--- config.mk ---
export PLATFORM = asap7
export DESIGN_NAME = line_follow_sequencer
export DESIGN_NICKNAME = d
export VERILOG_FILES = /design/src/rtl/line_follow_pkg.sv /design/src/rtl/sensor_debounce.sv /design/src/rtl/line_follow_sequencer.sv
export SDC_FILE = /design/constraint.sdc
export NUM_CORES = 1
export LEC_CHECK = 0
export BUFFER_PORTS_ARGS = -buffer_cell BUFx2_ASAP7_75t_R
export CORE_UTILIZATION = 60
export CORNER = TC
export DETAILED_ROUTE_END_ITERATION = 8
export PLACE_DENSITY = 0.84
export SYNTH_ARGS = -nofsm -noshare
export SYNTH_HDL_FRONTEND = slang
export SYNTH_SLANG_ARGS = --single-unit
--- constraint.sdc ---
# times in ps, capacitances in fF
create_clock -name clk -period 270 [get_ports clk]
set_input_delay 0 -clock clk [delete_from_list [all_inputs] [get_ports clk]]
set_output_delay 0 -clock clk [all_outputs]
set_load 2 [all_outputs]
--- src/rtl/line_follow_pkg.sv ---
// Shared direction codes, FSM state codes and small helpers for the line follower
// (main, servo_handler and line_follow_sequencer all import this package).
package line_follow_pkg;

  localparam logic [1:0] DIR_REST    = 2'b00;
  localparam logic [1:0] DIR_LEFT    = 2'b01;
  localparam logic [1:0] DIR_RIGHT   = 2'b11;
  localparam logic [1:0] DIR_FORWARD = 2'b10;

  typedef enum logic [2:0] {
    ST_IDLE   = 3'd0,
    ST_FOLLOW = 3'd1,
    ST_GAP    = 3'd2,
    ST_SEARCH = 3'd3,
    ST_HALT   = 3'd4
  } state_t;

  // Filtered sensor pair {left, right} to steering direction; 00 maps to REST (no line).
  function automatic logic [1:0] desired_dir(input logic [1:0] f);
    logic [1:0] d;
    case (f)
      2'b11:   d = DIR_FORWARD;
      2'b10:   d = DIR_LEFT;
      2'b01:   d = DIR_RIGHT;
      default: d = DIR_REST;
    endcase
    return d;
  endfunction

  function automatic logic [1:0] opposite_turn(input logic [1:0] t);
    return (t == DIR_LEFT) ? DIR_RIGHT : DIR_LEFT;
  endfunction

endpackage

--- src/rtl/sensor_debounce.sv ---
// One-bit debouncer: the filtered value follows raw only after raw has differed
// from it for DEBOUNCE_CYCLES consecutive cycles.
module sensor_debounce #(
  parameter int DEBOUNCE_CYCLES = 4
) (
  input  logic clk,
  input  logic rst,
  input  logic raw,
  output logic filtered
);

  localparam int CW = $clog2(DEBOUNCE_CYCLES + 1);

  logic [CW-1:0] cnt_q;
  logic          filt_q;

  // The edge that would bring the count to DEBOUNCE_CYCLES commits the new value instead.
  always_ff @(posedge clk or posedge rst) begin
    if (rst) begin
      cnt_q  <= '0;
      filt_q <= 1'b0;
    end else if (raw == filt_q) begin
      cnt_q <= '0;
    end else if (cnt_q == CW'(DEBOUNCE_CYCLES - 1)) begin
      cnt_q  <= '0;
      filt_q <= raw;
    end else begin
      cnt_q <= cnt_q + 1'b1;
    end
  end

  assign filtered = filt_q;

endmodule

--- src/rtl/line_follow_sequencer.sv ---
// Servo direction sequencer: debounced sensors, minimum direction hold, gap ride-through
// and, with LINE_FOLLOW_SEARCH_EN defined, a bounded search sweep before giving up (HALT).
module line_follow_sequencer
  import line_follow_pkg::*;
#(
  parameter int DEBOUNCE_CYCLES = 4,
  parameter int MIN_HOLD        = 8,
  parameter int LOST_TIMEOUT    = 16,
  parameter int SWEEP_CYCLES    = 10,
  parameter int MAX_SWINGS      = 3
) (
  input  logic       clk,
  input  logic       rst,
  input  logic [1:0] sensor,
  input  logic       enable,
  output logic [1:0] servo_direction,
  output logic       lost,
  output logic [2:0] state_dbg
);

  localparam int HW = $clog2(MIN_HOLD + 1);
  localparam int GW = $clog2(LOST_TIMEOUT + 1);

  logic [1:0] filt;

  sensor_debounce #(.DEBOUNCE_CYCLES(DEBOUNCE_CYCLES)) u_deb_left (
    .clk      (clk),
    .rst      (rst),
    .raw      (sensor[1]),
    .filtered (filt[1])
  );

  sensor_debounce #(.DEBOUNCE_CYCLES(DEBOUNCE_CYCLES)) u_deb_right (
    .clk      (clk),
    .rst      (rst),
    .raw      (sensor[0]),
    .filtered (filt[0])
  );

  state_t        state_q, state_n;
  logic [1:0]    dir_q, dir_n;
  logic          lost_q, lost_n;
  logic [HW-1:0] hold_q, hold_n;
  logic [GW-1:0] gap_q, gap_n;
  logic [1:0]    last_turn_q, last_turn_n;

`ifdef LINE_FOLLOW_SEARCH_EN
  localparam int SW = $clog2(SWEEP_CYCLES + 1);
  localparam int NW = $clog2(MAX_SWINGS + 1);
  logic [SW-1:0] sweep_q, sweep_n;
  logic [NW-1:0] swing_q, swing_n;
`endif

  // Hold rule shared by FOLLOW and GAP->FOLLOW re-entry.
  logic [1:0]    want;
  logic          hold_done;
  logic [HW-1:0] hold_inc;
  logic [1:0]    follow_dir;
  logic [HW-1:0] follow_hold;

  always_comb begin
    want        = desired_dir(filt);
    hold_done   = (hold_q == HW'(MIN_HOLD));
    hold_inc    = hold_done ? hold_q : hold_q + 1'b1;
    follow_dir  = dir_q;
    follow_hold = hold_inc;
    if (want != dir_q && hold_done) begin
      follow_dir  = want;
      follow_hold = '0;
    end
  end

  always_comb begin
    state_n     = state_q;
    dir_n       = dir_q;
    lost_n      = lost_q;
    hold_n      = hold_q;
    gap_n       = gap_q;
    last_turn_n = last_turn_q;
`ifdef LINE_FOLLOW_SEARCH_EN
    sweep_n     = sweep_q;
    swing_n     = swing_q;
`endif

    case (state_q)
      ST_IDLE: begin
        dir_n  = DIR_REST;
        lost_n = 1'b0;
        if (enable) begin
          state_n = ST_FOLLOW;
          hold_n  = HW'(MIN_HOLD);
        end
      end

      ST_FOLLOW: begin
        if (filt == 2'b00) begin
          state_n = ST_GAP;
          gap_n   = '0;
          hold_n  = hold_inc;
        end else begin
          dir_n  = follow_dir;
          hold_n = follow_hold;
          if (follow_dir == DIR_LEFT || follow_dir == DIR_RIGHT) last_turn_n = follow_dir;
        end
      end

      ST_GAP: begin
        if (filt != 2'b00) begin
          state_n = ST_FOLLOW;
          dir_n   = follow_dir;
          hold_n  = follow_hold;
          if (follow_dir == DIR_LEFT || follow_dir == DIR_RIGHT) last_turn_n = follow_dir;
        end else if (gap_q == GW'(LOST_TIMEOUT - 1)) begin
`ifdef LINE_FOLLOW_SEARCH_EN
          state_n = ST_SEARCH;
          dir_n   = opposite_turn(last_turn_q);
          sweep_n = '0;
          swing_n = '0;
`else
          state_n = ST_HALT;
          dir_n   = DIR_REST;
          lost_n  = 1'b1;
`endif
        end else begin
          gap_n = gap_q + 1'b1;
        end
      end

`ifdef LINE_FOLLOW_SEARCH_EN
      ST_SEARCH: begin
        // Reacquisition wins over a swing expiring on the same cycle.
        if (filt != 2'b00) begin
          state_n = ST_FOLLOW;
          hold_n  = HW'(MIN_HOLD);
        end else if (sweep_q == SW'(SWEEP_CYCLES - 1)) begin
          if (swing_q == NW'(MAX_SWINGS - 1)) begin
            state_n = ST_HALT;
            dir_n   = DIR_REST;
            lost_n  = 1'b1;
          end else begin
            swing_n = swing_q + 1'b1;
            sweep_n = '0;
            dir_n   = opposite_turn(dir_q);
          end
        end else begin
          sweep_n = sweep_q + 1'b1;
        end
      end
`endif

      ST_HALT: begin
        dir_n  = DIR_REST;
        lost_n = 1'b1;
      end

      default: begin
        state_n = ST_IDLE;
        dir_n   = DIR_REST;
        lost_n  = 1'b0;
      end
    endcase

    if (!enable) begin
      state_n = ST_IDLE;
      dir_n   = DIR_REST;
      lost_n  = 1'b0;
    end
  end

  always_ff @(posedge clk or posedge rst) begin
    if (rst) begin
      state_q     <= ST_IDLE;
      dir_q       <= DIR_REST;
      lost_q      <= 1'b0;
      hold_q      <= '0;
      gap_q       <= '0;
      last_turn_q <= DIR_LEFT;
`ifdef LINE_FOLLOW_SEARCH_EN
      sweep_q     <= '0;
      swing_q     <= '0;
`endif
    end else begin
      state_q     <= state_n;
      dir_q       <= dir_n;
      lost_q      <= lost_n;
      hold_q      <= hold_n;
      gap_q       <= gap_n;
      last_turn_q <= last_turn_n;
`ifdef LINE_FOLLOW_SEARCH_EN
      sweep_q     <= sweep_n;
      swing_q     <= swing_n;
`endif
    end
  end

  assign servo_direction = dir_q;
  assign lost            = lost_q;
  assign state_dbg       = state_q;

endmodule
==> metrics.txt, run 1 <==
status complete, no violations; TritonCTS clock tree done; H-Tree Depth 1; combinational family with the most area after synthesis simple AND/OR/NAND/NOR gates; Pleak 15.8 nW; YS warnings 1; post-DP HPWL 263 um; post-layout min period 246 ps; Clock power frac between 10% and 20%; Vias 1387; Internal Dissipation roughly 0.23 mW; Final Instance Area 24.0 um^2; # fillers 175; wl on M2 116 um; M4 WL 23 um; Max Fclk between 4000 and 5000 MHz; core area 33.1 um^2; unrepaired setup endpoints after global routing false; Die X about 8 um; Slew Limit Fails 0; Hold Violations, Final 0; Total Wirelength 344 um; clock sinks 23; xor/xnor share of the synthesized area 4.60%; num ports 11; die area 62.5 um^2; R2R Setup Slk 24 ps; NumNets Final 188; type of element launching the critical path flip-flop; Initial Util 63.3%; synthesized cell area 20.9 um^2; r2r startpoint u_deb_right.filtered$_DFFE_PP0P_; combinational power share around half; port bufs 10; post-synthesis area per instance 0.145 um^2; post-synthesis compound-gate area fraction 20.5%; Top Metal Used M5; most common flop cell mapped by yosys DFFASRHQNx1; final setup vio count 0; root buf cell BUFx2; crit end category flip-flop; Unique masters post-synth 35; Longest Clk Path Bufs 2; Post-Synthesis Cells 144; sw power between 0.15 and 0.2 mW; Adder-Cell Fraction of Synth Area less than 1%; Slew headroom 38.3%; Yosys reg bits 23; pin count of the biggest net entering global routing 24; die height just under 8 um; DR WL/cell between 1.5 and 2 um; simple-gate portion of the synthesized area 24.6%; vias in the first global route 1403; CTS resizes 0; Synth async-reset ratio 100%; crit path from u_deb_right.filtered$_DFFE_PP0P_; Critical Path RT 302 ps; First DRT Iteration DRCs 28; Max Cap Viol 0; GRT Resource Usage Total 7.55%; Switching Share 40.7%; Crit Path Class flip-flop to flip-flop; Clock transition at path regs about 37 ps; Worst Tran Pin Value 197 ps; grt ovf 0; Via density 6.19; first-pass GRT wire length 598 um; setup repair bufs after CTS 0; clk_skew slightly below 4 ps; pwr dens 16400 nW/um^2; hold path start enable; placed instance area 23.4 um^2; antenna-violating nets left 0; CTS Hold Bufs 5; Sequential Power Share 39.7%; Core Util, Final between 70 and 80%; DRC 0; Sum Neg Setup Slack 0 ps; final period utilization 91.2%; layout cell share with drive strength beyond 1 36.3%; sequential area share after synthesis 41.6%; hold crit path type primary input to flip-flop; worst-skew pair later-pin latency 49 ps; CTS Buf Count 3; DR pass1 iterations 3; Rows 21; peak supply drop 0.00805 V; RD Place Congestion between 0.4 and 0.5; Critical Path AT 279 ps; M3 WL 197 um; ANT cells 0; Layout area overhead 14.8%; Crit Path Max Fanout 6
## metal layers
| metal | global-route usage (%) | vias up |
|---|---|---|
| M5 | 2.00 | 0 |
| M1 | - | 553 |
| M4 | 1.86 | 10 |
| M2 | 15.3 | 761 |
| M6 | 0 | 0 |
| M3 | 17.4 | 63 |
| M7 | 0 | - |
## final timing paths
kind / endpoint / cells after the start
setup / recovery: servo_direction[1]$_DFFE_PP0P_ / 4
hold / removal: lost$_DFFE_PP0P_ / 4
setup reg to reg: servo_direction[1]$_DFFE_PP0P_ / 4
hold reg to reg: gap_q[4]$_DFFE_PP0P_ / 1
max in group asynchronous: hold_q[0]$_DFFE_PP0P_ / 3
min in group asynchronous: u_deb_right.cnt_q[2]$_DFF_PP0_ / 3
## cells in the mapped netlist, drive strengths merged (5+ instances only)
| cell type | n | area share (%) |
|---|---|---|
| AND2 | 11 | 4.9 |
| AND3 | 9 | 3.8 |
| AND4 | 5 | 2.6 |
| AOI21 | 6 | 3.3 |
| BUF | 6 | 3.5 |
| DFFASRHQN | 23 | 42 |
| INV | 20 | 4.3 |
| NAND2 | 7 | 3.2 |
| NOR2 | 6 | 2.5 |
| OA21 | 5 | 2.4 |
| OA211 | 6 | 3.3 |
| OR3 | 5 | 2.1 |
| OR4 | 5 | 2.4 |
## worst max-delay path: stages, from the launching register on
cell         delay [ps]
DFFASRHQNx1          93
AND2x4               36
OR4x1                48
NAND2x1              16
AND4x2               37
## cell type report
cell class,count,area [um^2],area share [%]
multi-input cells,94,10.5,43.8
inverters,20,0.904,3.76
repair buffers,18,1.36,5.64
flip-flops and latches,23,8.72,36.3
well taps,42,1.22,5.09
clock buffers,4,0.292,1.21
tie cells,23,1.01,4.18
## power by group through the flow
| stage | Combinational [mW] | Clock (mW) | Sequential (mW) |
|---|---|---|---|
| finish | 0.192 | 0.0449 | 0.156 |
| global route | 0.201 | 0.0482 | 0.159 |
| CTS | 0.192 | 0.0457 | 0.156 |
| detailed placement | 0.190 | 0 | 0.159 |
| global placement | 0.186 | 0 | 0.157 |
| floorplan | 0.192 | 0 | 0.142 |
## cell families after synthesis
group,count (synthesis)
buffers and inverters,26
other,1
AOI/OAI and AO/OA,33
DFF,23
adders and majority gates,1
and+or+nand+nor,54
xor gates and xnor gates,6
## per-stage QoR
stage | cells | total power, mW | worst slack [ps] | hold slack, ps
after floorplan | 166 | 0.334 | 50.6 | 2.34
final | 224 | 0.394 | 23.7 | 4.79
after CTS | 224 | 0.394 | 24.0 | 3.76
after detailed placement | 215 | 0.349 | 28.7 | 30.1
after global placement | 215 | 0.343 | 36.4 | 29.4
after global routing | 224 | 0.409 | 20.0 | 3.01
## flip-flops by register name, summed over array words and instances (netlist names)
name,cells
lost,1
hold_q,4
u_deb_right.filtered,1
state_dbg,3
gap_q,5
u_deb_right.cnt_q,3
servo_direction,2
u_deb_left.cnt_q,3
u_deb_left.filtered,1
## layout by cell type (no fill, tap or decap), drive strengths merged, types with 3 or more instances in the layout
cell type,count
AOI21,6
INV,20
OA211,6
OR3,5
OR2,3
NOR2,6
OR4,5
AND3,9
BUF,22
AND2,11
TIEHI,23
XOR2,4
OA21,5
AND4,5
NAND2,7
OA31,3
AO21,4
DFFASRHQN,23
No activity file was read; power rests on OpenSTA's default activity.
==> inputs of run 2 (changes only) <==
Settings changed: CORE_UTILIZATION 60 to 55, PLACE_DENSITY 0.84 to 0.78.
==> run 2 against run 1 <==
Net effect:
- wire length grew 0.29%
- global-route usage shrank 0.87 points
- sequential cell count is the same
- critical path depth is the same
- core utilization shrank 6.2 points
- sequential share of layout area shrank 0.088 points
- largest cell class unchanged
- critical endpoint is now servo_direction[0]$_DFFE_PP0P_
- via count grew 3.7%
- count of clock-buffer cells in the layout is the same
==> metrics.txt, run 2 (synthesis gave the netlist of run 1 again) <==
pwr dens roughly 16000 nW/um^2; Total Wirelength between 300 and 400 um; Max Cap Viol 0; root buf cell BUFx2; final setup vio count 0; final period utilization roughly nine tenths; status complete, no violations; Largest Register gap_q; hold path start enable; NumNets Final between 150 and 200; most frequent cells in the layout 23 x DFFASRHQNx1, 23 x TIEHIx1, 19 x BUFx2, 18 x INVx1, 10 x AND2x2; first-pass GRT wire length ~590 um; R2R Setup Slk 25 ps; Crit Path Max Fanout 6; Slew Limit Fails 0; port bufs 10; Clock transition at path regs 41 ps; die area 66.7 um^2; Critical Path AT 278 ps; post-layout min period 245 ps; multi-input combinational cell area 10.5 um^2; Hold Path Sink lost$_DFFE_PP0P_; Critical Path RT 302 ps; Crit Path Class flip-flop to flip-flop; num ports 11; Initial Util between 50% and 60%; hold_ws 5.01 ps; Die X 8.17 um; CTS Buf Count 3; type of element launching the critical path flip-flop; antenna-violating nets left 0; worst-skew pair later-pin latency approximately 49 ps; post-DP HPWL 261 um; Layout area overhead 15.1%; Post-Place Cells 217; RD Place Congestion about 0.49; peak supply drop roughly 0.0047 V; Longest Clk Path Bufs 2; grt ovf 0; Rows 22; layout cell share with drive strength beyond 1 a little over a third; GRT Resource Usage Total 6.68%; pin count of the biggest net entering global routing 24; Post-Layout Cell Count around 230; DR pass1 iterations 3; Largest register FFs 5; hold crit path type primary input to flip-flop; Worst Tran Pin Value 196 ps; crit end category flip-flop; clk_skew 5.33 ps; Hold Violations, Final 0; die height 8.17 um; Vias ~1.4k; Worst R2R Path Depth 4; unrepaired setup endpoints after global routing false; First DRT Iteration DRCs 32; Via density 6.37; Sum Neg Setup Slack 0 ps; r2r endpoint servo_direction[0]$_DFFE_PP0P_; ANT cells 0; FF/Latch Area 8.72 um^2; WHS Path Cells 4; biggest regs gap_q (5), hold_q (4); Pleak 15.8 nW; vias in the first global route around 1.4k; clock sinks 23; DRC 0; Slew headroom 38.7%; H-Tree Depth 1; # fillers 190; core area about 36 um^2; DR WL/cell 1.53 um; total power 0.393 mW; r2r startpoint u_deb_right.filtered$_DFFE_PP0P_; Max Fclk 4070 MHz; TritonCTS clock tree done
## run 2: cell counts in the layout (fill, tap and decap cells not counted)
Identical to the previous run, type by type.
## run 2: metal layers
metal	up-vias	GRT usage (%)	wire length [um]	share of wire, %
M6	0	0	0	0
M5	0	2.21	10	2.9
M7	-	0	0	0
M4	11	1.36	17	4.9
M3	59	15.1	194	56
M1	553	-	-	-
M2	816	13.8	122	35
## run 2: layout make-up
cell class              instances  area share [%]
repair buffers                 18            5.63
clock buffers                   4            1.21
inverters                      20            3.75
well taps                      44            5.32
flip-flops and latches         23            36.2
multi-input cells              94            43.7
tie cells                      23            4.17
## run 2: report_power, final
part | internal (mW) | switching [mW]
clock | 0.0152 | 0.0304
sequential | 0.112 | 0.0433
combinational | 0.106 | 0.0856
## run 2: metrics by stage
step | utilization [%] | area (um^2) | setup WS (ps)
final | 66.5 | 24.1 | 24.5
after global routing | 66.5 | 24.1 | 20.7
after CTS | 66.5 | 24.1 | 25.1
after detailed placement | 64.7 | 23.4 | 30.9
after global placement | 64.7 | 23.4 | 35.1
after floorplan | - | 21.9 | 50.6
## run 2: critical path, cell delays in order, from the launching register on
cell and delay, ps:
DFFASRHQNx1 93, AND2x4 35, OR4x1 48, NAND2x1 15, AND4x2 36
## run 2: how the worst max path moves through the flow
stage	start	endpoint	cells after the start
after detailed placement	u_deb_right.filtered$_DFFE_PP0P_	servo_direction[1]$_DFFE_PP0P_	4
after global routing	u_deb_right.filtered$_DFFE_PP0P_	servo_direction[0]$_DFFE_PP0P_	4
after CTS	u_deb_right.filtered$_DFFE_PP0P_	servo_direction[0]$_DFFE_PP0P_	4
after floorplan	u_deb_left.filtered$_DFFE_PP0P_	servo_direction[1]$_DFFE_PP0P_	5
final	u_deb_right.filtered$_DFFE_PP0P_	servo_direction[0]$_DFFE_PP0P_	4
after global placement	state_dbg[1]$_DFFE_PP0P_	hold_q[2]$_DFFE_PP0P_	4
## run 2: what timing repair did
item                      CTS  global route
hold buffers                5             0
hold endpoints to repair   30             0
resized for setup           0             0
setup buffers               0             0
==> inputs of run 3 (changes only) <==
--- a/config.mk
+++ b/config.mk
@@ -6,4 +6,5 @@
 export NUM_CORES = 1
 export LEC_CHECK = 0
+export ABC_CLOCK_PERIOD_IN_PS = 270
 export BUFFER_PORTS_ARGS = -buffer_cell BUFx2_ASAP7_75t_R
 export CORE_UTILIZATION = 55
==> constraint.sdc (replaced) <==
# times in ps, capacitances in fF
create_clock -name clk -period 270 [get_ports clk]
set_input_delay 27 -clock clk [delete_from_list [all_inputs] [get_ports clk]]
set_output_delay 27 -clock clk [all_outputs]
set_load 2 [all_outputs]
==> run 3 against run 2 <==
Net effect:
- sequential power barely moved
- die area did not move
- global-route usage barely moved
- largest power group unchanged
- largest cell class unchanged
- register-to-register slack improved by 2 ps
- clock skew fell by 1.2 ps
- worst hold slack improved by 9.1 ps
- setup slack improved by 2.0 ps
==> metrics.txt, run 3 (synthesis gave the netlist of run 1 again) <==
status complete, no violations; Largest Register gap_q; TritonCTS clock tree done; slowest cell on the critical path DFFASRHQNx1; Die X 8.17 um; Slew headroom 38.2%; Pleak 15.6 nW; grt ovf 0; CP Buf/Inv Count 0; Worst Tran Pin Value 198 ps; final period utilization approximately 90%; hold crit path type primary input to flip-flop; crit path cell chain AND2x4, OR4x1, NAND2x1, AND4x2; crit end category flip-flop; Longest Clk Path Bufs 2; RD Place Congestion 0.494; Via density between 6 and 7; post-layout min period 244 ps; clock sinks 23; hold_ws 14.1 ps; vias in the first global route roughly 1.4k; Rows 22; CP top delay family simple AND/OR/NAND/NOR gates; Max Fclk just over 4000 MHz; root buf cell BUFx2; setup repair bufs after CTS 0; layout cell share with drive strength beyond 1 34.8%; Hold Violations, Final 0; Slew Limit Fails 0; worst-skew pair later-pin latency 49 ps; Internal Dissipation 0.233 mW; antenna-violating nets left 0; Layout area overhead 13.7%; Sequential Power Share 39.8%; first-pass GRT wire length between 500 and 600 um; DR pass1 iterations 3; slowest cell delay on critical path 93 ps; final setup vio count 0; CTS Buf Count 3; pin count of the biggest net entering global routing 24; Crit Path Max Fanout 6; Post-Layout Cell Count 222; biggest regs gap_q (5), hold_q (4); Sum Neg Setup Slack 0 ps; Core Util, Final 65.7%; unrepaired setup endpoints after global routing false; CTS resizes 0; core area between 30 and 40 um^2; # fillers ~190; post-DP HPWL about 260 um; DR WL/cell 1.55 um; Post-Place Cells 217; most frequent cells in the layout 23 x DFFASRHQNx1, 23 x TIEHIx1, 18 x INVx1, 15 x BUFx2, 10 x AND2x2; ANT cells 0; Critical Path AT 276 ps; type of element launching the critical path flip-flop; num ports 11; Switching Share 40.6%; Clock transition at path regs 38 ps; Initial Util 57.8%; First DRT Iteration DRCs 35; pwr dens 16400 nW/um^2; Clock power frac 11.6%; die area 66.7 um^2; combinational power share 48.7%; H-Tree Depth 1; port bufs 10; GRT Resource Usage Total 6.67%; Vias 1417; Critical Path RT 303 ps; clk_skew 4.14 ps; sw power 0.159 mW; Crit Path Class flip-flop to flip-flop; Max Cap Viol 0; die height a little over 8 um; NumNets Final 184; placed instance area 23.4 um^2; peak supply drop 0.00471 V; Total Wirelength 344 um; Largest register FFs 5; DRC 0; Final Instance Area 23.8 um^2
==> run 3: cell types whose count changed in the layout (fill, tap and decap cells not counted), sizes merged <==
cell | before | now
BUF | 22 | 18
==> run 3: stage by stage <==
stage	total power [mW]	worst slack, ps
finish	0.392	26.5
floorplan	0.334	50.6
CTS	0.392	25.1
global route	0.407	20.7
global placement	0.344	35.1
detailed placement	0.349	30.9
==> run 3: final cells by class <==
| cell class | count | area, um^2 | area share [%] |
|---|---|---|---|
| sequential | 23 | 8.72 | 36.6 |
| inverter | 20 | 0.904 | 3.80 |
| multi-input combinational | 94 | 10.5 | 44.3 |
| tie | 23 | 1.01 | 4.23 |
| clock buffer | 4 | 0.292 | 1.22 |
| timing repair buffer | 14 | 1.06 | 4.47 |
| tap | 44 | 1.28 | 5.39 |
==> run 3: worst reg2reg max path, stage by stage (launching register included) <==
cell         delay (ps)
DFFASRHQNx1          93
AND2x4               36
OR4x1                48
NAND2x1              15
AND4x2               36
==> run 3: worst paths after layout <==
kind | cells after the start | start | endpoint | slack, ps
worst max-delay path | 4 | u_deb_right.filtered$_DFFE_PP0P_ | servo_direction[0]$_DFFE_PP0P_ | 26
worst min-delay path | 3 | enable | lost$_DFFE_PP0P_ | 14
worst max register to register | 4 | u_deb_right.filtered$_DFFE_PP0P_ | servo_direction[0]$_DFFE_PP0P_ | 26
worst min register to register | 1 | gap_q[4]$_DFFE_PP0P_ | gap_q[4]$_DFFE_PP0P_ | 65
max in group asynchronous | 2 | rst | servo_direction[1]$_DFFE_PP0P_ | 213
min in group asynchronous | 2 | rst | gap_q[1]$_DFFE_PP0P_ | 21
==> run 3: power by group through the flow <==
stage | registers [mW] | logic [mW] | clock network, mW
2_1_floorplan | 0.142 | 0.192 | 0
3_3_place_gp | 0.157 | 0.187 | 0
3_5_place_dp | 0.158 | 0.190 | 0
4_1_cts | 0.155 | 0.191 | 0.0458
5_1_grt | 0.158 | 0.200 | 0.0484
6_report | 0.156 | 0.191 | 0.0452
==> run 3: timing repair <==
item	4_1_cts	5_1_grt
endpoints found under the setup margin	0	0
endpoints found under the hold margin	2	0
hold buffers	1	0
==> run 3: layer usage <==
layer	up-vias	global-route usage (%)	wire [um]
M1	545	-	-
M2	809	13.8	121
M3	53	15.1	196
M4	10	1.36	17
M5	0	2.08	8
M6	0	0	0
M7	-	0	0
